<file path="config.mk">
export PLATFORM = ihp-sg13g2
export DESIGN_NAME = axi_lite_master_fifo_flat
export DESIGN_NICKNAME = d
export VERILOG_FILES = /design/src/rtl/axi_lite_master_fifo_if.sv /design/src/rtl/axi_lite_master_fifo.sv /design/src/flat_wrapper.sv
export SDC_FILE = /design/constraint.sdc
export NUM_CORES = 1
export LEC_CHECK = 0
export BUFFER_PORTS_ARGS = -buffer_cell sg13g2_buf_2
export CAP_MARGIN = 40
export CORE_MARGIN = 20
export CORE_UTILIZATION = 44
export DETAILED_ROUTE_END_ITERATION = 16
export SETUP_SLACK_MARGIN = 0.5
export SKIP_LAST_GASP = 1
export SYNTH_ARGS = -nofsm -noshare
export SYNTH_HDL_FRONTEND = slang
export SYNTH_SLANG_ARGS = --single-unit
</file>
<file path="constraint.sdc">
create_clock -name ACLK -period 1.38 [get_ports ACLK]
set_input_delay 0 -clock ACLK [delete_from_list [all_inputs] [get_ports ACLK]]
set_output_delay 0 -clock ACLK [all_outputs]
set_load 0.01 [all_outputs]
</file>
<file path="src/rtl/axi_lite_master_fifo_if.sv">
// AXI4-Lite bus bundle for axi_lite_master_fifo.
//   master modport: drives AW/W/AR channels and BREADY/RREADY
//   slave  modport: drives AWREADY/WREADY/ARREADY and the B/R channels
// Signal names keep the M_AXI_* prefix of the original flat port list.
interface axi_lite_master_fifo_if #(
  parameter int unsigned ADDR_WIDTH = 32,
  parameter int unsigned DATA_WIDTH = 32
);
  logic [ADDR_WIDTH-1:0]   M_AXI_AWADDR;
  logic [2:0]              M_AXI_AWPROT;
  logic                    M_AXI_AWVALID;
  logic                    M_AXI_AWREADY;
  logic [DATA_WIDTH-1:0]   M_AXI_WDATA;
  logic [DATA_WIDTH/8-1:0] M_AXI_WSTRB;
  logic                    M_AXI_WVALID;
  logic                    M_AXI_WREADY;
  logic [1:0]              M_AXI_BRESP;
  logic                    M_AXI_BVALID;
  logic                    M_AXI_BREADY;
  logic [ADDR_WIDTH-1:0]   M_AXI_ARADDR;
  logic [2:0]              M_AXI_ARPROT;
  logic                    M_AXI_ARVALID;
  logic                    M_AXI_ARREADY;
  logic [DATA_WIDTH-1:0]   M_AXI_RDATA;
  logic [1:0]              M_AXI_RRESP;
  logic                    M_AXI_RVALID;
  logic                    M_AXI_RREADY;

  modport master (
    output M_AXI_AWADDR, M_AXI_AWPROT, M_AXI_AWVALID, input M_AXI_AWREADY,
    output M_AXI_WDATA, M_AXI_WSTRB, M_AXI_WVALID, input M_AXI_WREADY,
    input M_AXI_BRESP, M_AXI_BVALID, output M_AXI_BREADY,
    output M_AXI_ARADDR, M_AXI_ARPROT, M_AXI_ARVALID, input M_AXI_ARREADY,
    input M_AXI_RDATA, M_AXI_RRESP, M_AXI_RVALID, output M_AXI_RREADY
  );

  modport slave (
    input M_AXI_AWADDR, M_AXI_AWPROT, M_AXI_AWVALID, output M_AXI_AWREADY,
    input M_AXI_WDATA, M_AXI_WSTRB, M_AXI_WVALID, output M_AXI_WREADY,
    output M_AXI_BRESP, M_AXI_BVALID, input M_AXI_BREADY,
    input M_AXI_ARADDR, M_AXI_ARPROT, M_AXI_ARVALID, output M_AXI_ARREADY,
    output M_AXI_RDATA, M_AXI_RRESP, M_AXI_RVALID, input M_AXI_RREADY
  );
endinterface

</file>
<file path="src/rtl/axi_lite_master_fifo.sv">
// AXI4-Lite master with FIFO-staged write data and FIFO-returned read data.
// User logic issues single-beat read/write commands (user_addr + enables,
// accepted when user_ready is high); write data is pushed beforehand or
// afterwards through user_write_enq, read data pops via user_read_deq
// (first-word fall-through). user_done/user_error pulse once per completed
// B or R handshake.
// Ports: ACLK, ARESETN (async active-low), user_* command/data ports,
//        m_axi (AXI4-Lite master modport of axi_lite_master_fifo_if).
// Optional: define AXI_LITE_MASTER_ERR_COUNT_EN to add err_count[15:0],
//           a saturating count of user_error pulses.
module axi_lite_master_fifo #(
  parameter int unsigned FIFO_ADDR_WIDTH    = 4,
  parameter int unsigned USER_ADDR_WIDTH    = 8,
  parameter int unsigned C_M_AXI_ADDR_WIDTH = 32,
  parameter int unsigned C_M_AXI_DATA_WIDTH = 32,
  parameter logic [C_M_AXI_ADDR_WIDTH-1:0] BASE_ADDR = '0
) (
  input  logic                          ACLK,
  input  logic                          ARESETN,
  input  logic                          user_write_enq,
  input  logic [C_M_AXI_DATA_WIDTH-1:0] user_write_data,
  output logic                          user_write_almost_full,
  input  logic                          user_read_deq,
  output logic [C_M_AXI_DATA_WIDTH-1:0] user_read_data,
  output logic                          user_read_empty,
  input  logic [USER_ADDR_WIDTH-1:0]    user_addr,
  input  logic                          user_read_enable,
  input  logic                          user_write_enable,
  output logic                          user_ready,
  output logic                          user_done,
  output logic                          user_error,
  axi_lite_master_fifo_if.master        m_axi
`ifdef AXI_LITE_MASTER_ERR_COUNT_EN
  , output logic [15:0]                 err_count
`endif
);

  localparam int unsigned DEPTH = 1 << FIFO_ADDR_WIDTH;
  localparam int unsigned CW    = FIFO_ADDR_WIDTH + 1;
  localparam logic [CW-1:0] FULL_CNT  = CW'(DEPTH);
  localparam logic [CW-1:0] AFULL_CNT = CW'(DEPTH - 3);

  typedef enum logic [2:0] {IDLE, WR_WAIT, WR_ADDR, WR_RESP, RD_ADDR, RD_DATA} state_t;
  state_t state;

  logic [C_M_AXI_ADDR_WIDTH-1:0] addr_q, next_addr;
  logic [C_M_AXI_DATA_WIDTH-1:0] wdata_q;
  logic awvalid_q, wvalid_q, bready_q, arvalid_q, done_q, error_q;

  logic [C_M_AXI_DATA_WIDTH-1:0] wf_mem [DEPTH];
  logic [FIFO_ADDR_WIDTH-1:0]    wf_wr_ptr, wf_rd_ptr;
  logic [CW-1:0]                 wf_count;
  logic                          wf_empty, wf_full, wf_push, wf_pop, wf_bypass;

  logic [C_M_AXI_DATA_WIDTH-1:0] rf_mem [DEPTH];
  logic [FIFO_ADDR_WIDTH-1:0]    rf_wr_ptr, rf_rd_ptr;
  logic [CW-1:0]                 rf_count;
  logic                          rf_empty, rf_full, rf_push, rf_pop, rready;

  assign next_addr = BASE_ADDR + C_M_AXI_ADDR_WIDTH'(user_addr);
  assign wf_empty  = (wf_count == '0);
  assign wf_full   = (wf_count == FULL_CNT);
  assign rf_empty  = (rf_count == '0);
  assign rf_full   = (rf_count == FULL_CNT);
  assign rready    = (state == RD_DATA) && !rf_full;

  // A word enqueued while WR_WAIT sits on an empty FIFO goes straight to
  // the WDATA register so AW/W rise one cycle after that enqueue.
  always_comb begin
    wf_bypass = (state == WR_WAIT) && wf_empty && user_write_enq;
    wf_pop    = !wf_empty && ((state == WR_WAIT) ||
                ((state == IDLE) && !user_read_enable && user_write_enable));
    wf_push   = user_write_enq && !wf_full && !wf_bypass;
    rf_push   = m_axi.M_AXI_RVALID && rready;
    rf_pop    = user_read_deq && !rf_empty;
  end

  always_ff @(posedge ACLK or negedge ARESETN) begin
    if (!ARESETN) begin
      state     <= IDLE;
      addr_q    <= '0;
      wdata_q   <= '0;
      awvalid_q <= 1'b0;
      wvalid_q  <= 1'b0;
      bready_q  <= 1'b0;
      arvalid_q <= 1'b0;
      done_q    <= 1'b0;
      error_q   <= 1'b0;
    end else begin
      done_q  <= 1'b0;
      error_q <= 1'b0;
      unique case (state)
        IDLE: begin
          if (user_read_enable) begin
            addr_q    <= next_addr;
            arvalid_q <= 1'b1;
            state     <= RD_ADDR;
          end else if (user_write_enable) begin
            addr_q <= next_addr;
            if (!wf_empty) begin
              wdata_q   <= wf_mem[wf_rd_ptr];
              awvalid_q <= 1'b1;
              wvalid_q  <= 1'b1;
              state     <= WR_ADDR;
            end else begin
              state <= WR_WAIT;
            end
          end
        end
        WR_WAIT: begin
          if (!wf_empty || user_write_enq) begin
            wdata_q   <= wf_empty ? user_write_data : wf_mem[wf_rd_ptr];
            awvalid_q <= 1'b1;
            wvalid_q  <= 1'b1;
            state     <= WR_ADDR;
          end
        end
        WR_ADDR: begin
          if (m_axi.M_AXI_AWREADY) awvalid_q <= 1'b0;
          if (m_axi.M_AXI_WREADY)  wvalid_q  <= 1'b0;
          if ((!awvalid_q || m_axi.M_AXI_AWREADY) && (!wvalid_q || m_axi.M_AXI_WREADY)) begin
            bready_q <= 1'b1;
            state    <= WR_RESP;
          end
        end
        WR_RESP: begin
          if (m_axi.M_AXI_BVALID) begin
            bready_q <= 1'b0;
            done_q   <= 1'b1;
            error_q  <= (m_axi.M_AXI_BRESP != 2'b00);
            state    <= IDLE;
          end
        end
        RD_ADDR: begin
          if (m_axi.M_AXI_ARREADY) begin
            arvalid_q <= 1'b0;
            state     <= RD_DATA;
          end
        end
        RD_DATA: begin
          if (rf_push) begin
            done_q  <= 1'b1;
            error_q <= (m_axi.M_AXI_RRESP != 2'b00);
            state   <= IDLE;
          end
        end
        default: state <= IDLE;
      endcase
    end
  end

  always_ff @(posedge ACLK or negedge ARESETN) begin
    if (!ARESETN) begin
      wf_wr_ptr <= '0;
      wf_rd_ptr <= '0;
      wf_count  <= '0;
      rf_wr_ptr <= '0;
      rf_rd_ptr <= '0;
      rf_count  <= '0;
    end else begin
      if (wf_push) wf_wr_ptr <= wf_wr_ptr + 1'b1;
      if (wf_pop)  wf_rd_ptr <= wf_rd_ptr + 1'b1;
      case ({wf_push, wf_pop})
        2'b10:   wf_count <= wf_count + 1'b1;
        2'b01:   wf_count <= wf_count - 1'b1;
        default: ;
      endcase
      if (rf_push) rf_wr_ptr <= rf_wr_ptr + 1'b1;
      if (rf_pop)  rf_rd_ptr <= rf_rd_ptr + 1'b1;
      case ({rf_push, rf_pop})
        2'b10:   rf_count <= rf_count + 1'b1;
        2'b01:   rf_count <= rf_count - 1'b1;
        default: ;
      endcase
    end
  end

  always_ff @(posedge ACLK) begin
    if (wf_push) wf_mem[wf_wr_ptr] <= user_write_data;
    if (rf_push) rf_mem[rf_wr_ptr] <= m_axi.M_AXI_RDATA;
  end

`ifdef AXI_LITE_MASTER_ERR_COUNT_EN
  always_ff @(posedge ACLK or negedge ARESETN) begin
    if (!ARESETN)                       err_count <= '0;
    else if (error_q && err_count != '1) err_count <= err_count + 16'd1;
  end
`endif

  assign user_ready             = ARESETN && (state == IDLE);
  assign user_done              = done_q;
  assign user_error             = error_q;
  assign user_write_almost_full = (wf_count >= AFULL_CNT);
  assign user_read_empty        = rf_empty;
  assign user_read_data         = rf_mem[rf_rd_ptr];

  assign m_axi.M_AXI_AWADDR  = addr_q;
  assign m_axi.M_AXI_AWPROT  = 3'b000;
  assign m_axi.M_AXI_AWVALID = awvalid_q;
  assign m_axi.M_AXI_WDATA   = wdata_q;
  assign m_axi.M_AXI_WSTRB   = '1;
  assign m_axi.M_AXI_WVALID  = wvalid_q;
  assign m_axi.M_AXI_BREADY  = bready_q;
  assign m_axi.M_AXI_ARADDR  = addr_q;
  assign m_axi.M_AXI_ARPROT  = 3'b000;
  assign m_axi.M_AXI_ARVALID = arvalid_q;
  assign m_axi.M_AXI_RREADY  = rready;

endmodule
</file>
<file path="src/flat_wrapper.sv">
// flat-port wrapper written by rule: the top's interface ports become plain ports
module axi_lite_master_fifo_flat 
#(
  parameter int unsigned FIFO_ADDR_WIDTH    = 4,
  parameter int unsigned USER_ADDR_WIDTH    = 8,
  parameter int unsigned C_M_AXI_ADDR_WIDTH = 32,
  parameter int unsigned C_M_AXI_DATA_WIDTH = 32,
  parameter logic [C_M_AXI_ADDR_WIDTH-1:0] BASE_ADDR = '0
)
  (ACLK, ARESETN, user_write_enq, user_write_data, user_write_almost_full, user_read_deq, user_read_data, user_read_empty, user_addr, user_read_enable, user_write_enable, user_ready, user_done, user_error, m_axi_M_AXI_AWADDR, m_axi_M_AXI_AWPROT, m_axi_M_AXI_AWVALID, m_axi_M_AXI_AWREADY, m_axi_M_AXI_WDATA, m_axi_M_AXI_WSTRB, m_axi_M_AXI_WVALID, m_axi_M_AXI_WREADY, m_axi_M_AXI_BRESP, m_axi_M_AXI_BVALID, m_axi_M_AXI_BREADY, m_axi_M_AXI_ARADDR, m_axi_M_AXI_ARPROT, m_axi_M_AXI_ARVALID, m_axi_M_AXI_ARREADY, m_axi_M_AXI_RDATA, m_axi_M_AXI_RRESP, m_axi_M_AXI_RVALID, m_axi_M_AXI_RREADY);
  axi_lite_master_fifo_if m_axi_i ();
  input  logic ACLK;
  input  logic ARESETN;
  input  logic user_write_enq;
  input  logic [C_M_AXI_DATA_WIDTH-1:0] user_write_data;
  output logic user_write_almost_full;
  input  logic user_read_deq;
  output logic [C_M_AXI_DATA_WIDTH-1:0] user_read_data;
  output logic user_read_empty;
  input  logic [USER_ADDR_WIDTH-1:0] user_addr;
  input  logic user_read_enable;
  input  logic user_write_enable;
  output logic user_ready;
  output logic user_done;
  output logic user_error;
  output wire logic [$bits(m_axi_i.M_AXI_AWADDR)-1:0] m_axi_M_AXI_AWADDR;
  output wire logic [$bits(m_axi_i.M_AXI_AWPROT)-1:0] m_axi_M_AXI_AWPROT;
  output wire logic [$bits(m_axi_i.M_AXI_AWVALID)-1:0] m_axi_M_AXI_AWVALID;
  input wire logic [$bits(m_axi_i.M_AXI_AWREADY)-1:0] m_axi_M_AXI_AWREADY;
  output wire logic [$bits(m_axi_i.M_AXI_WDATA)-1:0] m_axi_M_AXI_WDATA;
  output wire logic [$bits(m_axi_i.M_AXI_WSTRB)-1:0] m_axi_M_AXI_WSTRB;
  output wire logic [$bits(m_axi_i.M_AXI_WVALID)-1:0] m_axi_M_AXI_WVALID;
  input wire logic [$bits(m_axi_i.M_AXI_WREADY)-1:0] m_axi_M_AXI_WREADY;
  input wire logic [$bits(m_axi_i.M_AXI_BRESP)-1:0] m_axi_M_AXI_BRESP;
  input wire logic [$bits(m_axi_i.M_AXI_BVALID)-1:0] m_axi_M_AXI_BVALID;
  output wire logic [$bits(m_axi_i.M_AXI_BREADY)-1:0] m_axi_M_AXI_BREADY;
  output wire logic [$bits(m_axi_i.M_AXI_ARADDR)-1:0] m_axi_M_AXI_ARADDR;
  output wire logic [$bits(m_axi_i.M_AXI_ARPROT)-1:0] m_axi_M_AXI_ARPROT;
  output wire logic [$bits(m_axi_i.M_AXI_ARVALID)-1:0] m_axi_M_AXI_ARVALID;
  input wire logic [$bits(m_axi_i.M_AXI_ARREADY)-1:0] m_axi_M_AXI_ARREADY;
  input wire logic [$bits(m_axi_i.M_AXI_RDATA)-1:0] m_axi_M_AXI_RDATA;
  input wire logic [$bits(m_axi_i.M_AXI_RRESP)-1:0] m_axi_M_AXI_RRESP;
  input wire logic [$bits(m_axi_i.M_AXI_RVALID)-1:0] m_axi_M_AXI_RVALID;
  output wire logic [$bits(m_axi_i.M_AXI_RREADY)-1:0] m_axi_M_AXI_RREADY;
  assign m_axi_M_AXI_AWADDR = m_axi_i.M_AXI_AWADDR;
  assign m_axi_M_AXI_AWPROT = m_axi_i.M_AXI_AWPROT;
  assign m_axi_M_AXI_AWVALID = m_axi_i.M_AXI_AWVALID;
  assign m_axi_i.M_AXI_AWREADY = m_axi_M_AXI_AWREADY;
  assign m_axi_M_AXI_WDATA = m_axi_i.M_AXI_WDATA;
  assign m_axi_M_AXI_WSTRB = m_axi_i.M_AXI_WSTRB;
  assign m_axi_M_AXI_WVALID = m_axi_i.M_AXI_WVALID;
  assign m_axi_i.M_AXI_WREADY = m_axi_M_AXI_WREADY;
  assign m_axi_i.M_AXI_BRESP = m_axi_M_AXI_BRESP;
  assign m_axi_i.M_AXI_BVALID = m_axi_M_AXI_BVALID;
  assign m_axi_M_AXI_BREADY = m_axi_i.M_AXI_BREADY;
  assign m_axi_M_AXI_ARADDR = m_axi_i.M_AXI_ARADDR;
  assign m_axi_M_AXI_ARPROT = m_axi_i.M_AXI_ARPROT;
  assign m_axi_M_AXI_ARVALID = m_axi_i.M_AXI_ARVALID;
  assign m_axi_i.M_AXI_ARREADY = m_axi_M_AXI_ARREADY;
  assign m_axi_i.M_AXI_RDATA = m_axi_M_AXI_RDATA;
  assign m_axi_i.M_AXI_RRESP = m_axi_M_AXI_RRESP;
  assign m_axi_i.M_AXI_RVALID = m_axi_M_AXI_RVALID;
  assign m_axi_M_AXI_RREADY = m_axi_i.M_AXI_RREADY;
  axi_lite_master_fifo #(.FIFO_ADDR_WIDTH(FIFO_ADDR_WIDTH), .USER_ADDR_WIDTH(USER_ADDR_WIDTH), .C_M_AXI_ADDR_WIDTH(C_M_AXI_ADDR_WIDTH), .C_M_AXI_DATA_WIDTH(C_M_AXI_DATA_WIDTH), .BASE_ADDR(BASE_ADDR)) u_core (.ACLK(ACLK), .ARESETN(ARESETN), .user_write_enq(user_write_enq), .user_write_data(user_write_data), .user_write_almost_full(user_write_almost_full), .user_read_deq(user_read_deq), .user_read_data(user_read_data), .user_read_empty(user_read_empty), .user_addr(user_addr), .user_read_enable(user_read_enable), .user_write_enable(user_write_enable), .user_ready(user_ready), .user_done(user_done), .user_error(user_error), .m_axi(m_axi_i));
endmodule
</file>
* Word level (Yosys, flattened, before mapping)
Memory sizes are Yosys's and may differ from the RTL's.
Cells that the tools add are included.
** Operators by class
- Multiplexer cells :: 42
- Add/sub/neg operators :: 8
- Reduce and logical (&&, ||, !) cells :: 43
- Equal/unequal tests :: 23
- Magnitude comparators :: 1
** Operators by type and width (count)
- 32-bit two-way mux :: 7
- 32-bit one-hot mux with 2 select lines :: 1
- 3-bit two-way mux :: 7
- 5-bit one-hot mux with 2 select lines :: 2
- 2-bit inequality test (second input constant) :: 9
- 3-bit one-hot mux with 6 select lines :: 1
- 6-bit AND reduction :: 3
- 1-bit two-way mux :: 17
- 4-bit by 1-bit adder with 4-bit output (second input constant) :: 4
- 2-bit nonzero test :: 8
- 1-bit logical AND :: 12
- 5-bit by 1-bit adder with 5-bit output (second input constant) :: 2
- 5-bit equality test (second input constant) :: 2
- 5-bit logical NOT :: 2
- 5-bit by 1-bit subtractor with 5-bit output (second input constant) :: 2
- 1-bit logical NOT :: 8
- 1-bit one-hot mux with 2 select lines :: 4
- 3-bit by 2-bit equality test with 1-bit output (second input constant) :: 2
- 3-bit equality test (second input constant) :: 2
- 1-bit one-hot mux with 3 select lines :: 2
- 3-bit AND reduction :: 2
- 5-bit by 4-bit greater-or-equal comparator with 1-bit output (second input constant) :: 1
- 5-bit AND reduction :: 1
- 2-bit by 1-bit equality test with 1-bit output (second input constant) :: 2
- other kinds (9) :: 14
** Word-level totals
- Memories :: 2
- Output and inout bits :: 148
- Input bits :: 87
- RAM bits :: 1024
- Bits in registers :: 99
** Memories
- u_core.rf_mem :: depth 16, bits a word 32, read ports 1, clocked after Yosys merged registers in 0, write ports 1, RTL line axi_lite_master_fifo.sv:55 : logic [C_M_AXI_DATA_WIDTH-1:0] rf_mem [DEPTH];
- u_core.wf_mem :: depth 16, bits a word 32, read ports 1, clocked after Yosys merged registers in 0, write ports 1, RTL line axi_lite_master_fifo.sv:50 : logic [C_M_AXI_DATA_WIDTH-1:0] wf_mem [DEPTH];

* Longest topological paths before layout
Gate-level depths: netlist of the first run.
- Depth after elaboration :: 7
- Mapped depth :: 11
- Gate-level depth less buffers :: 5

* Worst setup path before layout of the first run
Ideal clock, no wire load.
- Kind :: flip-flop to flip-flop
- From :: reg u_core.wf_count[0]
- To :: mem u_core.wf_mem[12][10]
- Path buffers :: 6
- Stages on the path, launching flop included :: 12
- Clock period less this slack :: 1379 ps
- Setup slack :: 1 ps
- Arrival :: 1256 ps
- Library setup time :: 122 ps
- Cell sequence :: dfrbpq_1 -> buf_16 -> or4_1 -> buf_2 -> nand2_1 -> buf_4 -> and2_1 -> buf_8 -> nor4_2 -> buf_4 -> buf_8 -> mux2_1
** On the way
- Word-level cells in the longest chain between the ends :: 7
- Elaborated cells on any way between the ends :: 10
- Classes of those cells :: eq/ne: 1; mux: 2; reduce/logical: 7
** Ends and longest elaborated chain
- from (decl) :: RTL line axi_lite_master_fifo.sv:52 : logic [CW-1:0] wf_count;
- from (signal assigned) :: RTL line axi_lite_master_fifo.sv:164 : 2'b10: wf_count <= wf_count + 1'b1;
- from (signal assigned) :: RTL line axi_lite_master_fifo.sv:165 : 2'b01: wf_count <= wf_count - 1'b1;
- 5-bit logical NOT :: RTL line axi_lite_master_fifo.sv:61 : assign wf_empty = (wf_count == '0);
- 1-bit logical AND (2 in a row) :: RTL line axi_lite_master_fifo.sv:70 : wf_bypass = (state == WR_WAIT) && wf_empty && user_write_enq;
- 1-bit logical NOT :: RTL line axi_lite_master_fifo.sv:73 : wf_push = user_write_enq && !wf_full && !wf_bypass;
- 1-bit logical AND (*) :: RTL line axi_lite_master_fifo.sv:73
- 1-bit two-way mux (*) :: RTL line axi_lite_master_fifo.sv:179 : if (wf_push) wf_mem[wf_wr_ptr] <= user_write_data;
- 1-bit two-way mux (not written as such) (*) :: RTL line axi_lite_master_fifo.sv:179
- to (decl) :: RTL line axi_lite_master_fifo.sv:50
Mark *: on every way between the ends. The rest lies on a longest branch, timed or not.

* Worst setup path in the final report of the first run
- From :: reg u_core.rf_rd_ptr[0]
- To :: out user_read_data[2]
** On the way
- Word-level cells in the longest chain between the ends :: 1
** Ends and longest elaborated chain
- from (decl) :: RTL line axi_lite_master_fifo.sv:56 : logic [FIFO_ADDR_WIDTH-1:0] rf_wr_ptr, rf_rd_ptr;
- from (signal assigned) :: RTL line axi_lite_master_fifo.sv:169 : if (rf_pop) rf_rd_ptr <= rf_rd_ptr + 1'b1;
- memory read 16 x 32 bit
- to (decl) :: RTL line flat_wrapper.sv:18 : output logic [C_M_AXI_DATA_WIDTH-1:0] user_read_data;
No other way between the ends.

==> results.yml, run 1 <==
run_status:
  outcome: "finished with violations"
  failed_checks: "max-fanout violations, negative setup slack"
setup_path:
  max_stage_delay_ns: 0.28
  cp-end-kind: "output port"
  cp_max_fo: 8
  crit_required_ns: 1.38
  path_cells: "buf_16 > buf_2 > mux4_1 > mux4_1 > buf_2"
  cp-start-kind: "register"
  slowest_stage: "mux4_1"
  crit_type: "register to output port"
  cp.arrival_ns: 1.55
clock_network:
  cts_tree: "done"
  htree_levels: 5
  clk_latency_ns: 0.42
  ctsHoldBuffers: 83
  clkTransAtPathRegs_ns: 0.03
  clockBufferDepth: 4
  numClockSinks: 1099
  root_buffer: "buf_16"
  cts_buffers: 187
grt:
  grt_overflow: 0
  grt_max_degree: 17
  grt_pass1_wl_um: 259500
  antenna_found_initial: 2
  grt_pass1_vias: 32716
  track_usage: 0.08873
placement:
  portBuffers: 176
  gp_congestion: 0.4763
  dpl-instance-area_um2: 106300
  place_hpwl_um: 128900
power:
  internal_power_w: 0.1006
  powerDensity_nw_per_um2: 1037
  comb_power_share: 0.275
  p_sw_w: 0.02598
  p_seq_frac: 0.480
  clock_power_share: 0.245
  switching_share: 0.2053
  peakVddDrop_mv: 20.66
  p_leak_nw: 6695
  total_power_w: 0.1265
synth:
  ys_seq_area_frac: 0.5747
  syn_avg_cell_area_um2: 28.42
  synth_cells: 3296
  yosys-top-cells-area: "dfrbpq_1, mux2_1, mux4_1, buf_8, buf_1"
  synth_top_area_cell: "dfrbpq_1"
  netlist_area_um2: 93680
  yosys_warnings: 1
  ys_ff_latch: 1099
  synth_ff_type: "dfrbpq_1"
  ys_types: 41
  netlist.area_leader.share: 0.5747
sta:
  drv_fanout: 1
  worst_pin_slew_ns: 0.5386
  setup_viol_count_final: 324
  timing.fmax_mhz: 645.9
  maxSlewViolCount: 0
  finalCritPeriodShare: 1.122
  fin_tns_setup_ns: -16.66
  slew-limit-headroom: 0.7852
  fin_hold_ws_ns: 0.008618
  setup_ws_ns: -0.1683
  clock_skew_ns: 0.01402
  rsz0062_at_grt: "true"
  hold_viol: 0
  layout_min_cycle_time_ns: 1.548
routing:
  wirelength_um: 178200
  drtIter0Drc: 1158
  viasPerCell: 5.853
  first_pass_iters: 4
  drtAntennaViolNets: 0
  drc: 0
  wl_per_cell_um: 34.74
  vias: 30018
layout:
  antenna_cells: 0
  drive_gt1_frac: 0.1741
  postLayoutCellArea_um2: 122000
  nFillCells: 9894
  layout_commonest_cell: "dfrbpq_1"
  layout.nets: 5207
  area_growth_pct: 30.26
  final_cell_mix: "dfrbpq_1, mux2_1, tiehi"
floorplanning:
  start_util: 0.4445
  die_w_um: 501.4
  n_tap_cell: 0
  ios: 235
  die_h_um: 501.4
  rows: 121
  core-area_um2: 210800
  die_area_um2: 251400
hold_path:
  hp-class: "input pin to register"
flow_run:
  drv_cap: 0
power groups by stage:
| stage | sequential (W) | combinational (W) | clock (W) |
|---|---|---|---|
| after floorplan | 0.0596 | 0.0255 | 0 |
| after global placement | 0.0610 | 0.0314 | 0 |
| after detailed placement | 0.0612 | 0.0316 | 0 |
| after CTS | 0.0608 | 0.0337 | 0.0312 |
| final | 0.0608 | 0.0348 | 0.0310 |
| after global routing | 0.0616 | 0.0368 | 0.0323 |
per-layer routing:
layer / wire length, µm / track usage / part of all wire
Metal5: 35 / 0 / 0.00020
Metal4: 2407 / 0.0004276 / 0.014
Metal3: 75080 / 0.1396 / 0.42
Metal2: 100700 / 0.2227 / 0.56
repair_timing:
| item | in CTS | in global routing |
|---|---|---|
| pin swaps | 36 | 65 |
| setup buffers | 67 | 104 |
| endpoints found under the hold margin | 908 | 3 |
| endpoints found under the setup margin | 1133 | 1134 |
| cloned | 0 | 0 |
| gates resized for setup | 161 | 182 |
logic make-up (layout without fill, tap and decap cells):
kind of cell	count (synthesis)	in the layout	synth area share
buffers and inverters	507	1260	0.06363
and+or+nand+nor	165	165	0.01795
xor gates and xnor gates	27	27	0.004184
other	2	1082	0.0001549
DFF	1099	1099	0.5747
muxes	1348	1348	0.3218
AOI/OAI and AO/OA	148	148	0.01754
layout make-up:
type,instances,area [µm²],share of cell area
clock buffer,198,8981,0.07360
tie,1082,7853,0.06435
timing repair buffer,1016,17040,0.1396
multi-input combinational,1688,34050,0.2790
inverter,46,254.0,0.002082
sequential,1099,53860,0.4413
sequential cells by signal (all words and copies together), names as in the netlist, 3 cells and up:
signal                     count
u_core.rf_mem                512
u_core.wf_mem                512
u_core.m_axi.M_AXI_WDATA      32
u_core.m_axi.M_AXI_ARADDR      8
u_core.rf_count                5
u_core.wf_count                5
u_core.rf_rd_ptr               4
u_core.rf_wr_ptr               4
u_core.wf_rd_ptr               4
u_core.wf_wr_ptr               4
u_core.state                   3
metrics by stage:
step,util,setup slack (ns),std cells
2_1_floorplan,-,0.05614,4376
3_3_place_gp,0.5042,-0.09866,4677
3_5_place_dp,0.5042,-0.1039,4677
4_1_cts,0.5644,-0.3063,5025
5_1_grt,0.5790,-0.3490,5129
6_report,0.5790,-0.1683,5129
cell usage after synthesis (all sizes together), types with 5 or more instances:
cell type and n:
mux4 285, and2 14, nor3 10, nor2b 5, nand2b 20, nor2 22
buf 461, a221oi 30, nand3 9, a21o 7, xnor2 24, nor4 13
nand4 12, a22oi 57, o21ai 22, or2 5, mux2 1063, a21oi 32
inv 46, dfrbpq 1099, nand2 41
path summary, 6_finish.rpt:
| kind | startpoint | to | slack (ns) | cells after the start |
|---|---|---|---|---|
| setup / recovery | u_core.rf_rd_ptr[0] | user_read_data[2] | -0.17 | 5 |
| hold / removal | m_axi_M_AXI_RVALID | u_core.user_done | 0.009 | 6 |
| setup reg to reg | u_core.state[2] | u_core.wf_mem[5][11] | -0.13 | 10 |
| hold reg to reg | u_core.rf_count[3] | u_core.rf_count[3] | 0.30 | 1 |
| max in group asynchronous | ARESETN | u_core.m_axi.M_AXI_WDATA[22] | 0.97 | 3 |
| min in group asynchronous | ARESETN | u_core.rf_wr_ptr[3] | 0.09 | 2 |
critical path, delay by kind of cell, from the launching register on:
family | cells | cell delay, ns
buffers and inverters | 3 | 0.36
multiplexers | 2 | 0.53
flip-flops | 1 | 0.24
Note: power is estimated with default switching activity, not from simulation.
==> inputs of run 2 (changes only) <==
Settings changed: SKIP_CTS_REPAIR_TIMING set to 1.
Clock period 1.38 ns to 1.7 ns, I/O delays scaled along.
==> run 2 against run 1 <==
The run ends with max-fanout violations unresolved. Routed wire length down 2.2%. Clock-buffer cell count unchanged. Sequential share of layout area increased by 2.1 points. Global-route usage is 0.16 points lower. Cell area fell by 4.5%. Clock skew is 0.0049 ns higher. Total power is 20% lower. Critical path type unchanged. Largest cell class unchanged.
==> results.yml, run 2 (same netlist as run 1, synthesis figures left out) <==
placement:
  dpl-instance-area_um2: 103000
  dpl.cell_count: 4614
  portBuffers: 176
  place_hpwl_um: 127000
  gp_congestion: 0.4740
layout:
  drive_gt1_frac: 0.1512
  nFillCells: 10278
  multi_input_area_um2: 33960
  layout.nets: 5111
  final_cell_mix: "dfrbpq_1, mux2_1, tiehi"
  antenna_cells: 0
  postLayoutCellArea_um2: 116500
  instances_no_fill: 5033
  layout_commonest_cell: "dfrbpq_1"
  regArea_um2: 53870
  area_growth_pct: 24.36
clock_network:
  htree_levels: 5
  clkTransAtPathRegs_ns: 0.02
  cts_tree: "done"
  clockBufferDepth: 4
  clk_latency_ns: 0.42
  numClockSinks: 1099
  cts_buffers: 187
  root_buffer: "buf_16"
routing:
  wl_per_cell_um: 34.63
  drtAntennaViolNets: 0
  drtIter0Drc: 1038
  viasPerCell: 5.844
  wirelength_um: 174300
  first_pass_iters: 4
  vias: 29413
  drc: 0
sta:
  finalCritPeriodShare: 0.9215
  worst_pin_slew_ns: 0.5595
  slew-limit-headroom: 0.7768
  fin_tns_setup_ns: 0
  clock_skew_ns: 0.01891
  rsz0062_at_grt: "true"
  layout_min_cycle_time_ns: 1.567
  drv_fanout: 1
  hold_viol: 0
  setup_viol_count_final: 0
  fin_hold_ws_ns: 0.09569
  timing.fmax_mhz: 638.3
  maxSlewViolCount: 0
run_status:
  outcome: "finished with violations"
  failed_checks: "max-fanout violations"
grt:
  antenna_found_initial: 0
  grt_pass1_vias: 32046
  grt_max_degree: 17
  track_usage: 0.08711
  grt_overflow: 0
  grt_pass1_wl_um: 254000
floorplanning:
  die_area_um2: 251400
  die_h_um: 501.4
  die_w_um: 501.4
  n_tap_cell: 0
  start_util: 0.4445
  rows: 121
  core-area_um2: 210800
  ios: 235
setup_path:
  crit_required_ns: 1.70
  cp_max_fo: 7
  cp.arrival_ns: 1.57
  cp-end-kind: "output port"
  cp-start-kind: "register"
  crit_type: "register to output port"
power:
  p_leak_nw: 6876
  total_power_w: 0.1007
  powerDensity_nw_per_um2: 864.3
  peakVddDrop_mv: 20.70
flow_run:
  drv_cap: 0
hold_path:
  hp-class: "input pin to register"
-- run 2: final timing paths --
kind	from	to	slack, ns	cells after the start
min reg2reg	u_core.state[1]	u_core.state[2]	0.26	1
max in group asynchronous	ARESETN	u_core.m_axi.M_AXI_WDATA[23]	0.83	4
min	user_write_enable	u_core.wf_rd_ptr[0]	0.1	5
max reg2reg	u_core.state[1]	u_core.wf_mem[6][6]	0.15	8
max	u_core.rf_rd_ptr[0]	user_read_data[17]	0.13	5
min in group asynchronous	ARESETN	u_core.m_axi.M_AXI_WDATA[14]	0.40	3
-- run 2: worst max-delay path: stages, from the launching register on --
cell and delay (ns):
dfrbpq_2 0.22, buf_8 0.12, buf_4 0.15, mux4_1 0.26
mux4_1 0.27, buf_2 0.12
-- run 2: cell type report --
class                      instances  area share
tie                             1082     0.06741
multi-input combinational       1688      0.2915
inverter                          46    0.002165
timing repair buffer             920     0.09938
sequential                      1099      0.4624
clock buffer                     198     0.07710
-- run 2: metal layers --
metal / up-vias / track usage / wire [µm]
Metal5: - / 0 / 9
Metal4: 2 / 0.0009868 / 1618
Metal3: 195 / 0.1419 / 76340
Metal2: 13623 / 0.2121 / 96310
Metal1: 15593 / - / -
-- run 2: power by group --
group	total (W)	switching, W	internal (W)
combinational	0.0261	0.00938	0.0167
sequential	0.0494	0.00302	0.0464
clock	0.0252	0.00821	0.0169
-- run 2: through the flow --
step | worst slack [ns] | utilization
after floorplan | 0.3759 | -
after global placement | 0.04347 | 0.4887
after detailed placement | -0.007378 | 0.4887
after CTS | -0.2724 | 0.5313
after global routing | -0.06055 | 0.5527
final | 0.1334 | 0.5527
==> inputs of run 3 (changes only) <==
Settings changed: CORE_MARGIN 20 to 22.
==> run 3 against run 2 <==
The run still ends with max-fanout violations unresolved. Clock-buffer cell count is the same. Worst hold slack better by 0.00089 ns. Sequential share of layout area is 0.24 points higher. Worst setup slack lost 0.025 ns. Die area rose by 1.6%. Global-route usage is 0.13 points lower. Sequential cell count is the same. First-iteration DRC count rose by 11%. Sequential power barely moved. Critical path depth unchanged. Highest routed layer unchanged.
==> results.yml, run 3 (same netlist as run 1, synthesis figures left out) <==
run_status:
  outcome: "finished with violations"
  failed_checks: "max-fanout violations"
placement:
  dpl-instance-area_um2: 103000
  portBuffers: 176
  place_hpwl_um: 128400
  gp_congestion: 0.4838
setup_path:
  reg2reg_slack_ns: 0.13
  crit_type: "register to output port"
  cp-start-kind: "register"
  cp.arrival_ns: 1.59
  crit_required_ns: 1.70
  rr_worst_depth: 8
  cp-end-kind: "output port"
  rr_endpoint: "u_core.rf_mem[9][15]"
  cp_max_fo: 7
  r2r_start: "u_core.rf_count[2]"
hold_path:
  holdPathStages: 5
  worstHoldStart: "user_write_enq"
  hp-class: "input pin to register"
  min_to: "u_core.m_axi.M_AXI_WDATA[18]"
floorplanning:
  core-area_um2: 211000
  ios: 235
  start_util: 0.4440
  rows: 121
  n_tap_cell: 0
  die_w_um: 505.4
  die_area_um2: 255400
  die_h_um: 505.4
power:
  p_leak_nw: 6911
  p_sw_w: 0.02055
  peakVddDrop_mv: 26.08
  powerDensity_nw_per_um2: 867.1
  comb_power_share: 0.258
  total_power_w: 0.1005
  internal_power_w: 0.07991
  clock_power_share: 0.250
  p_seq_frac: 0.492
  switching_share: 0.2045
layout:
  drive_gt1_frac: 0.1475
  area_growth_pct: 23.67
  postLayoutCellArea_um2: 115900
  antenna_cells: 0
  final_cell_mix: "dfrbpq_1, mux2_1, tiehi"
  nFillCells: 10358
  layout.nets: 5068
  layout_commonest_cell: "dfrbpq_1"
sta:
  finalCritPeriodShare: 0.9364
  slew-limit-headroom: 0.7853
  timing.fmax_mhz: 628.2
  maxSlewViolCount: 0
  clock_skew_ns: 0.01321
  setup_viol_count_final: 0
  hold_viol: 0
  worst_pin_slew_ns: 0.5384
  layout_min_cycle_time_ns: 1.592
  drv_fanout: 1
  rsz0062_at_grt: "true"
routing:
  metal4WireLength_um: 1667
  vias: 29336
  wl_metal3_um: 76310
  wl_metal2_um: 97500
  routed.top_layer: "Metal5"
  drc: 0
  drtAntennaViolNets: 0
  drtIter0Drc: 1155
  viasPerCell: 5.879
  wl_per_cell_um: 35.17
  first_pass_iters: 5
  wirelength_um: 175500
clock_network:
  clockBufferDepth: 4
  clkTransAtPathRegs_ns: 0.03
  cts_buffers: 187
  clk_latency_ns: 0.42
  cts_tree: "done"
  numClockSinks: 1099
  root_buffer: "buf_16"
  htree_levels: 5
flow_run:
  drv_cap: 0
grt:
  grt_max_degree: 17
  antenna_found_initial: 1
  track_usage: 0.08584
  grt_overflow: 0
  grt_pass1_vias: 31625
  grt_pass1_wl_um: 254200
run 3: stage by stage:
step / hold slack (ns) / cells / setup TNS [ns] / worst slack (ns) / utilization
2_1_floorplan: 0.07071 / 4376 / 0 / 0.3759 / -
3_3_place_gp: 0.1688 / 4601 / 0 / 0.03035 / 0.4880
3_5_place_dp: 0.1692 / 4601 / -0.1367 / -0.01855 / 0.4880
4_1_cts: -0.3537 / 4799 / -2.899 / -0.1647 / 0.5306
5_1_grt: 0.03251 / 4990 / -0.1397 / -0.02750 / 0.5491
6_report: 0.09658 / 4990 / 0 / 0.1081 / 0.5491
run 3: layout make-up:
class,instances,area [µm²],area share
flip-flops and latches,1099,53860,0.4649
multi-input cells,1688,33950,0.2930
repair buffers,877,10960,0.09461
clock buffers,198,8981,0.07752
tie cells,1082,7853,0.06778
inverters,46,252.2,0.002177
run 3: worst max-delay path by stage:
stage	startpoint	endpoint	slack, ns
after CTS	u_core.rf_rd_ptr[0]	user_read_data[11]	-0.16
after detailed placement	u_core.wf_count[2]	u_core.wf_mem[2][4]	-0.02
final	u_core.rf_rd_ptr[0]	user_read_data[24]	0.11
after global placement	u_core.state[1]	u_core.wf_mem[2][7]	0.03
after global routing	u_core.rf_rd_ptr[0]	user_read_data[28]	-0.03
after floorplan	u_core.state[1]	u_core.wf_mem[2][30]	0.38
run 3: layer usage:
layer,up-vias,GRT usage
Metal1,15496,-
Metal2,13601,0.2111
Metal3,235,0.1388
Metal4,4,0.0002098
Metal5,-,0
run 3: worst max-delay path, cell delays in order (launching register included):
cell and delay, ns:
dfrbpq_2 0.20, buf_8 0.11, buf_2 0.17, mux4_1 0.29, mux4_1 0.29, buf_2 0.12
run 3: power groups by stage:
stage,Sequential (W),Clock (W),Combinational (W)
floorplan,0.0484,0,0.0202
global placement,0.0496,0,0.0240
detailed placement,0.0497,0,0.0241
CTS,0.0495,0.0253,0.0243
global route,0.0501,0.0263,0.0275
finish,0.0494,0.0252,0.0259
